<file path="src/rtl/cacheline_arbiter.sv">
// Two-port pmem arbiter: lets the icache and dcache share one cacheline port,
// one whole line transaction at a time, with round-robin or dcache-first ties.
`timescale 1ns/1ps

module cacheline_arbiter #(
    parameter int s_line        = 256,
    parameter bit PRIORITY_MODE = 1'b0
) (
    input  logic              clk,
    input  logic              rst,

    input  logic [31:0]       i_pmem_address,
    input  logic              i_pmem_read,
    output logic [s_line-1:0] i_pmem_rdata,
    output logic              i_pmem_resp,

    input  logic [31:0]       d_pmem_address,
    input  logic              d_pmem_read,
    input  logic              d_pmem_write,
    input  logic [s_line-1:0] d_pmem_wdata,
    output logic [s_line-1:0] d_pmem_rdata,
    output logic              d_pmem_resp,

    output logic [31:0]       pmem_address,
    output logic              pmem_read,
    output logic              pmem_write,
    output logic [s_line-1:0] pmem_wdata,
    input  logic [s_line-1:0] pmem_rdata,
    input  logic              pmem_resp,

    output logic              busy
);

    typedef enum logic [1:0] {IDLE, SERVE_I, SERVE_D} state_t;
    typedef enum logic {ICACHE, DCACHE} side_t;

    state_t state, next_state;
    side_t  last_grant;
    logic   i_req, d_req;
    logic   grant_i, grant_d;

    always_comb begin
        // NOTE: every signal gets a default before the case so no path can infer a latch.
        next_state = state;
        grant_i    = 1'b0;
        grant_d    = 1'b0;
        i_req      = i_pmem_read;
        d_req      = d_pmem_read | d_pmem_write;
        case (state)
            IDLE: begin
                // On a tie the dcache wins if it has priority or the icache went last.
                grant_d = d_req && (!i_req || PRIORITY_MODE || last_grant == ICACHE);
                grant_i = i_req && !grant_d;
                if (grant_d)      next_state = SERVE_D;
                else if (grant_i) next_state = SERVE_I;
            end
            SERVE_I, SERVE_D: begin
                if (pmem_resp) next_state = IDLE;
            end
            default: next_state = IDLE;
        endcase
    end

    always_ff @(posedge clk) begin
        // NOTE: non-blocking assignments so every register samples pre-edge values.
        if (rst) begin
            state        <= IDLE;
            last_grant   <= ICACHE;
            pmem_address <= '0;
            pmem_read    <= 1'b0;
            pmem_write   <= 1'b0;
            pmem_wdata   <= '0;
        end else begin
            state <= next_state;
            if (grant_d) begin
                // A simultaneous read+write from the dcache is treated as a writeback.
                pmem_address <= d_pmem_address;
                pmem_write   <= d_pmem_write;
                pmem_read    <= d_pmem_read & ~d_pmem_write;
                pmem_wdata   <= d_pmem_wdata;
                last_grant   <= DCACHE;
            end else if (grant_i) begin
                pmem_address <= i_pmem_address;
                pmem_write   <= 1'b0;
                pmem_read    <= 1'b1;
                pmem_wdata   <= '0;
                last_grant   <= ICACHE;
            end else if (state != IDLE && pmem_resp) begin
                pmem_address <= '0;
                pmem_write   <= 1'b0;
                pmem_read    <= 1'b0;
                pmem_wdata   <= '0;
            end
        end
    end

    assign busy         = (state != IDLE);
    assign i_pmem_resp  = (state == SERVE_I) && pmem_resp;
    assign d_pmem_resp  = (state == SERVE_D) && pmem_resp;
    assign i_pmem_rdata = pmem_rdata;
    assign d_pmem_rdata = pmem_rdata;

endmodule
</file>
<file path="config.mk">
export PLATFORM = ihp-sg13g2
export DESIGN_NAME = cacheline_arbiter
export DESIGN_NICKNAME = d
export VERILOG_FILES = /design/src/rtl/cacheline_arbiter.sv
export SDC_FILE = /design/constraint.sdc
export NUM_CORES = 1
export LEC_CHECK = 0
export BUFFER_PORTS_ARGS = -buffer_cell sg13g2_buf_2
export CORE_AREA = 20 20 451 454
export DETAILED_ROUTE_END_ITERATION = 7
export DIE_AREA = 0 0 471 474
export PLACE_DENSITY = 0.33
export SKIP_LAST_GASP = 1
export SLEW_MARGIN = 10
export SYNTH_ARGS = -nofsm -noshare
export SYNTH_HDL_FRONTEND = slang
export SYNTH_SLANG_ARGS = --single-unit
</file>
<file path="constraint.sdc">
create_clock -name clk -period 1.6 [get_ports clk]
set_input_delay 0.08 -clock clk [delete_from_list [all_inputs] [get_ports clk]]
set_output_delay 0.08 -clock clk [all_outputs]
set_load 0.01 [all_outputs]
</file>
Yosys cells after proc, flatten, opt, wreduce, memory -nomap -nowiden
Cells that the tools add are included.
Widths: inputs -> output; s select.
Cells by class
  bitwise gates (word level): 4
  muxes and demuxes: 19
  reduce and logical (&&, ||, !) cells: 14
  equality and inequality tests: 4
Operators with widths (count)
  $mux 256: 3
  $mux 32: 3
  $mux 1: 9
  $mux 2: 3
  $logic_and 1x1->1: 5
  $pmux 2 s2: 1
  $reduce_bool 2->1: 2
  $ne 3x3->1 const B: 1
  $reduce_bool 3->1: 1
  $eq 2x1->1 const B: 1
  $eq 2x2->1 const B: 1
  $logic_not 1->1: 2
  $logic_not 2->1: 1
  $ne 2x2->1 const B: 1
  $not 1->1: 2
  $reduce_and 2->1: 1
  $reduce_or 2->1: 1
  $and 1x1->1: 1
  $logic_or 1x1->1: 1
  $or 1x1->1: 1
Storage, ports and cells
  output and inout bits: 805
  logic and storage cells: 47
  register bits after elaboration: 293

Depth between registers and ports, before layout
Gate-level depths: netlist of run 1.
  word-level depth: 8
  depth in mapped cells: 9
  mapped depth without buffers: 5

Least setup slack after synthesis of run 1
OpenSTA, ideal clock, no wires.
  kind: register to register
  start: reg state[1]
  end: reg pmem_wdata[219]
  clock period less this slack: 1.033 ns
  data required time: 1.474 ns
  buffers on the path: 4
  arrival time: 0.907 ns
  setup slack: 0.567 ns
  stages on the path, launching flop included: 10
  cells stage by stage: dfrbpq_1 > nor2_2 > buf_8 > inv_4 > nor4_2 > buf_8 > buf_8 > buf_8 > nand2_1 > o21ai_1
On the way
  elaborated cells between the ends (all ways): 8
  those cells by class: 4 x mux; 4 x reduce/logical
RTL lines
  from (decl): RTL line 37  | state_t state, next_state;
  from (signal assigned): RTL line 74  | state <= next_state;
  $reduce_bool 2->1
  net busy: RTL line 31  | output logic busy
  $logic_and 1x1->1: RTL line 88  | end else if (state != IDLE && pmem_resp) begin
  $reduce_bool 3->1 (no line)
  to (signal assigned): RTL line 80  | pmem_wdata <= d_pmem_wdata;
  to (decl): RTL line 27  | output logic [s_line-1:0] pmem_wdata,
The timed path passes the listed nets, and every way through them passes these cells.
A chain may end at the register's enable or synchronous reset.

Worst setup path in the final report of run 1
  start: in d_pmem_write
  end: reg pmem_address[11]
On the way
  word-level cells in the longest chain between the ends: 7
  elaborated cells between the ends (all ways): 9
  those cells by class: 4 x mux; 1 x bitwise; 4 x reduce/logical
Ends and longest elaborated chain
  from (decl): RTL line 19  | input logic d_pmem_write,
  $or 1x1->1 (*): RTL line 48  | d_req = d_pmem_read | d_pmem_write;
  $logic_and 1x1->1 (*): RTL line 52  | grant_d = d_req && (!i_req || PRIORITY_MODE || last_grant == ICACHE);
  $logic_not 1->1: RTL line 53  | grant_i = i_req && !grant_d;
  $logic_and 1x1->1: RTL line 53
  $mux 1: RTL line 49  | case (state)
  $mux 32: RTL line 82  | end else if (grant_i) begin
  $mux 32: RTL line 75  | if (grant_d) begin
  to (signal assigned): RTL line 77  | pmem_address <= d_pmem_address;
  to (signal assigned): RTL line 83  | pmem_address <= i_pmem_address;
  to (decl): RTL line 24  | output logic [31:0] pmem_address,
Every way passes the cells marked *; elsewhere a longest branch is shown, timed or not.

==> impl_results.md, run 1 <==
- Die width: 471 um
- Post-synth top area share: 0.532
- Xor/xnor share of the synthesized area: 0
- Compound-Gate Fraction of Synth Area: 0.116
- Sequential fraction of the synthesis area: 0.532
- RePlAce Congestion: 0.634
- Worst clock skew: 0.0217 ns
- Crit. End Element: flop
- Site Rows: 114
- CP max-delay cell: dlygate4sd3_1
- DRC viols: 0
- Grt ovf: 0
- Max-fanout violation count: 0
- Synthesis-stage register bit count: 293
- Synth area leader: dfrbpq_1
- Largest family of logic cells by synthesized area: buffers and inverters
- Core area: 186,000 sq um
- Post-DR vias/cell: 4.95
- Mapped Cells: 1,820
- Failing checks: setup timing
- Final slew viol count: 0
- Root buf cell: buf_16
- Final setup viols: 1
- Post-synth top flop: dfrbpq_1
- Worst skew pair latency: 0.30 ns
- Crit-path cells: dlygate4sd3_1, buf_2, nor2_1, or2_2, buf_8, buf_1, nand4_1, a221oi_1, dlygate4sd3_1
- Busiest grt layer: Metal2
- Max VDD drop: 0.0284 V
- ANT cells: 0
- Most used cell along the critical path: dlygate4sd3_1
- Fin util: 0.206
- Antenna violations before repair: 0
- Post-route cell area: 38,200 sq um
- Drt wl/cell: 41.2 um
- Leakage power: 9.43 uW
- Initial drt markers: 501
- Worst Setup Path Type: in2reg
- Max Fanout on Critical Path: 8
- Worst Hold Class: in2reg
- TritonCTS clock tree: done
- Avg Cell Area, Syn: 14.8 sq um
- I/O Buffers: 618
- GR Util Metal2: 0.144
- Total CTS buffers: 46
- Final Cycle Share: 1.02
- I/O pin total: 1,387
- Routing usage on Metal4: 0.0110
- Setup WS post-layout: -0.0265 ns
- Starting Density: 0.146
- Nets: 3,237
- Syn-to-layout area delta: 41.6%
- Multi-input gate area: 5570 sq um
- Power Density: 550 nW/um^2
- Htree depth: 3
- Simple-gate portion of the synthesized area: 0.0892
- Hold Vio Cnt, Final: 0
- Post-synth top cells: buf_1 (522), dfrbpq_1 (293), inv_1 (292)
- Mux cell area share after synthesis: 0.000739
- RSZ-0062 raised after global routing: true
- Slew @ Worst Pin: 0.204 ns
- Clock slew at the register clock pins of the worst setup and hold paths: 0.03 ns
- Share of cells above drive strength 1: 0.277
- Fin cells: 2,657
- Via Count: 13,200
- Synth top area cells: dfrbpq_1 (53%), buf_1 (14%), o21ai_1 (8.7%)
- CP required: 1.77 ns
- Die area: 223,000 sq um
- Drt total wl: 110,000 um
- Routed Antenna Nets: 0
- Max_slew headroom: 0.919
- Clock buffer depth: 3
- Post-DP HPWL: 93,100 um
- Delay of the slowest critical-path stage: 0.40 ns
- Die height: 474 um
- GR Util All Layers: 0.0613
- Max-cap violation count: 0
- Post-layout min period: 1.63 ns
- Drt pass-1 iters: 4
- CP arrival: 1.80 ns
- Post-synthesis cell area: 27,000 sq um
- N_taps: 0
- Fmax: 615 MHz
- Seq. cell area: 14,400 sq um
- Global-route wire length before repair: 142,000 um
- Most frequent cell after synthesis: buf_1
- DP Area: 30,500 sq um
- Via count of the first global-routing pass: 14,500
- # clock sinks: 293
- Final-layout fill cell count: 13,300
- GR Util Metal3: 0.0962
- Worst Setup Start Kind: primary input
- Status: finished, violations left
- DP Cell Count: 2,277
- Synth cell types: 26
- Largest net degree at the start of global routing: 9
- Yosys warnings: 1
-- final cells by class --
cell class	instances	share of cell area
Tie cell	293	0.0556
Sequential cell	293	0.375
Inverter	293	0.0418
Timing Repair Buffer	1092	0.323
Clock buffer	50	0.0587
Multi-Input combinational cell	636	0.146
-- flip-flops by register name (all words and copies together) (netlist names) --
name	flops
last_grant	1
state	2
pmem_read	1
pmem_wdata	256
pmem_address	32
pmem_write	1
-- cell families after synthesis --
group	count (synthesis)
multiplexers	1
buffers and inverters	890
AO/OA/AOI/OAI	327
flip-flops	293
AND/OR/NAND/NOR	308
other	1
-- worst max-delay path: cells and delay by family --
kind | cells | cell delay (ns)
buffers and inverters | 5 | 1.08
AND/OR/NAND/NOR | 3 | 0.48
AO/OA/AOI/OAI | 1 | 0.15
-- cell usage in the layout (no fill, tap or decap), types with 3 or more instances in the layout --
master         synthesis  final
dlygate4sd3_1          0    324
nand2_1              259    259
buf_8                 57     11
inv_1                292    292
nor3_1                 3      3
nor2b_1                3      3
o21ai_1              259    259
a221oi_1              32     32
a21oi_1               36     36
buf_2                  8    655
nand4_1               32     32
buf_1                522     89
tiehi                  1    293
dfrbpq_1             293    293
buf_16                 4     50
buf_4                  6     13
nor2_1                 3      3
-- where the power goes --
part,total (uW),switching (uW),internal [uW]
registers,11000,234,10800
logic,2970,1550,1420
clock network,7040,2530,4500
-- worst paths after layout --
kind,start,end,slack [ns],cells past startpoint
setup / recovery,d_pmem_write,pmem_address[11],-0.03,9
hold / removal,d_pmem_address[3],pmem_address[3],0.1,3
setup reg to reg,state[1],pmem_address[27],0.08,7
hold reg to reg,pmem_wdata[57],pmem_wdata[57],0.29,2
-- metrics by stage --
stage	setup TNS [ns]	setup slack (ns)	total power, uW	hold slack (ns)
after CTS	0	0.00291	21300	0.0230
final	-0.0265	-0.0265	21000	0.0958
after floorplan	0	0.567	12800	0.176
after global placement	0	0.127	13600	0.160
after global routing	-0.299	-0.0711	21900	0.0636
after detailed placement	-2.06	-0.149	13600	0.160
-- what timing repair did --
item                                    in CTS  in global routing
endpoints found under the setup margin      29                116
hold buffers                               323                  2
setup buffers                                1                  6
endpoints found under the hold margin      292                  2
gates resized for setup                      1                 36
pin swaps                                    1                  4
-- layer usage --
metal   share of wire  wire [um]
Metal3           0.43      47000
Metal4          0.046       5040
Metal2           0.52      57400
Metal5        0.00025         27
(Power assumes the default switching activity.)
==> run 2: changes to the inputs <==
==> constraint.sdc (replaced) <==
create_clock -name clk -period 2 [get_ports clk]
set_input_delay 0.1 -clock clk [delete_from_list [all_inputs] [get_ports clk]]
set_output_delay 0.1 -clock clk [all_outputs]
set_load 0.01 [all_outputs]
==> run 2 against run 1 <==
  * The run now ends clean
  * Clock skew shrank 0.0092 ns
  * Hold slack lost 0.051 ns
  * Core utilization shrank 0.27 points
  * Critical path type unchanged
  * Largest cell class unchanged
  * Highest routed layer unchanged
==> impl_results.md, run 2 (synthesis results as in run 1) <==
- Status: finished, final reports clean
- RSZ-0062 raised after global routing: false
- Final setup viols: 0
- Post-route cell area: 37,800 sq um
- DP Cell Count: 2,270
- Commonest non-fill, non-tap cell in the layout: buf_2
- Drt total wl: 109,000 um
- I/O Buffers: 618
- DP Area: 30,400 sq um
- Worst Hold Class: in2reg
- Final setup TNS: 0 ns
- Slew @ Worst Pin: 0.354 ns
- Leakage power: 9.44 uW
- Global-route wire length before repair: 141,000 um
- Max_slew headroom: 0.859
- Worst Setup Path Type: in2reg
- Nets: 3,215
- Max reg flops: 256
- Routed Antenna Nets: 0
- Via count of the first global-routing pass: 14,300
- Metal4 wire len: 4830 um
- Largest Register: pmem_wdata
- Root buf cell: buf_16
- Clock buffer depth: 3
- Die height: 474 um
- Clock slew at the register clock pins of the worst setup and hold paths: 0.03 ns
- Worst Setup Start Kind: primary input
- Pre-CTS setup slack: 0.327 ns
- Hold Vio Cnt, Final: 0
- Fin util: 0.203
- Post-DP HPWL: 93,100 um
- Htree depth: 3
- Drt pass-1 iters: 4
- TritonCTS clock tree: done
- Starting Density: 0.146
- Site Rows: 114
- Final slew viol count: 0
- CP arrival: 2.07 ns
- Core area: 186,000 sq um
- DRC viols: 0
- Syn-to-layout area delta: 39.8%
- N_taps: 0
- Drt wl/cell: 41.5 um
- Die width: 471 um
- # clock sinks: 293
- Worst skew pair latency: 0.29 ns
- Max-fanout violation count: 0
- Grt ovf: 0
- RePlAce Congestion: 0.639
- Initial drt markers: 553
- Largest net degree at the start of global routing: 9
- ANT cells: 0
- Top flop regs: pmem_wdata: 256 flops, pmem_address: 32 flops, state: 2 flops
- Uppermost layer routed: Metal5
- Antenna violations before repair: 0
- Crit-path cells: dlygate4sd3_1, buf_2, nor2_1, or2_1, buf_1, buf_1, nand4_1, a221oi_1, dlygate4sd3_1
- Max VDD drop: 0.0130 V
- Delay of the slowest critical-path stage: 0.39 ns
- Power Density: 444 nW/um^2
- Total CTS buffers: 46
- Metal2 WL: 57,400 um
- Post-layout min period: 1.90 ns
- Fin cells: 2,635
- Fmax: 527 MHz
- Worst clock skew: 0.0125 ns
- Final Cycle Share: 0.949
- I/O pin total: 1,387
- CP required: 2.18 ns
- Crit. End Element: flop
- Max Fanout on Critical Path: 8
- Share of cells above drive strength 1: 0.263
- Die area: 223,000 sq um
- Metal3 WL: 46,900 um
- Post-DR vias/cell: 4.95
- Via Count: 13,000
- Max-cap violation count: 0
- GR Util All Layers: 0.0609
- CP max-delay cell: dlygate4sd3_1
- Setup WS post-layout: 0.101 ns
- Most frequent cells in the layout: buf_2 (629), dlygate4sd3_1 (315), dfrbpq_1 (293), tiehi (293), inv_1 (292)
run 2: repair_timing:
item                                    in CTS  in global routing
endpoints found under the setup margin       0                  7
hold buffers                               315                  0
gates resized for setup                      0                  3
setup buffers                                0                  0
endpoints found under the hold margin      288                  0
run 2: area by class of cell:
| class | count | area (sq um) |
|---|---|---|
| inverters | 293 | 1600 |
| flip-flops and latches | 293 | 14400 |
| clock buffers | 50 | 2250 |
| tie cells | 293 | 2130 |
| repair buffers | 1070 | 11900 |
| multi-input cells | 636 | 5570 |
| fillers | 13300 | 148000 |
run 2: worst max-delay path, delay by kind of cell:
family                 cells  cell delay, ns
AO/OA/AOI/OAI              1            0.15
AND/OR/NAND/NOR            3            0.56
buffers and inverters      5            1.26
run 2: report_power, final:
group	internal (uW)	switching, uW
sequential	8640	191
combinational	1100	1230
clock	3600	2000
run 2: metal layers:
metal / vias up / global-route usage
Metal1: 6711 / -
Metal2: 5986 / 0.143
Metal3: 334 / 0.0955
Metal4: 18 / 0.0107
Metal5: - / 0
run 2: worst paths after layout:
check	from	endpoint	slack (ns)	cells after the start
worst min-delay path	d_pmem_wdata[224]	pmem_wdata[224]	0.04	3
worst max register to register	state[1]	pmem_address[20]	0.18	8
worst min register to register	pmem_wdata[47]	pmem_wdata[47]	0.29	2
worst max-delay path	d_pmem_write	pmem_address[5]	0.10	9
run 2: per-stage QoR:
| stage | total power [uW] | hold WS [ns] |
|---|---|---|
| after global placement | 10800 | 0.200 |
| after CTS | 17000 | 0.00369 |
| after detailed placement | 10800 | 0.200 |
| after floorplan | 10200 | 0.196 |
| after global routing | 17500 | 0.0190 |
| final | 16800 | 0.0446 |
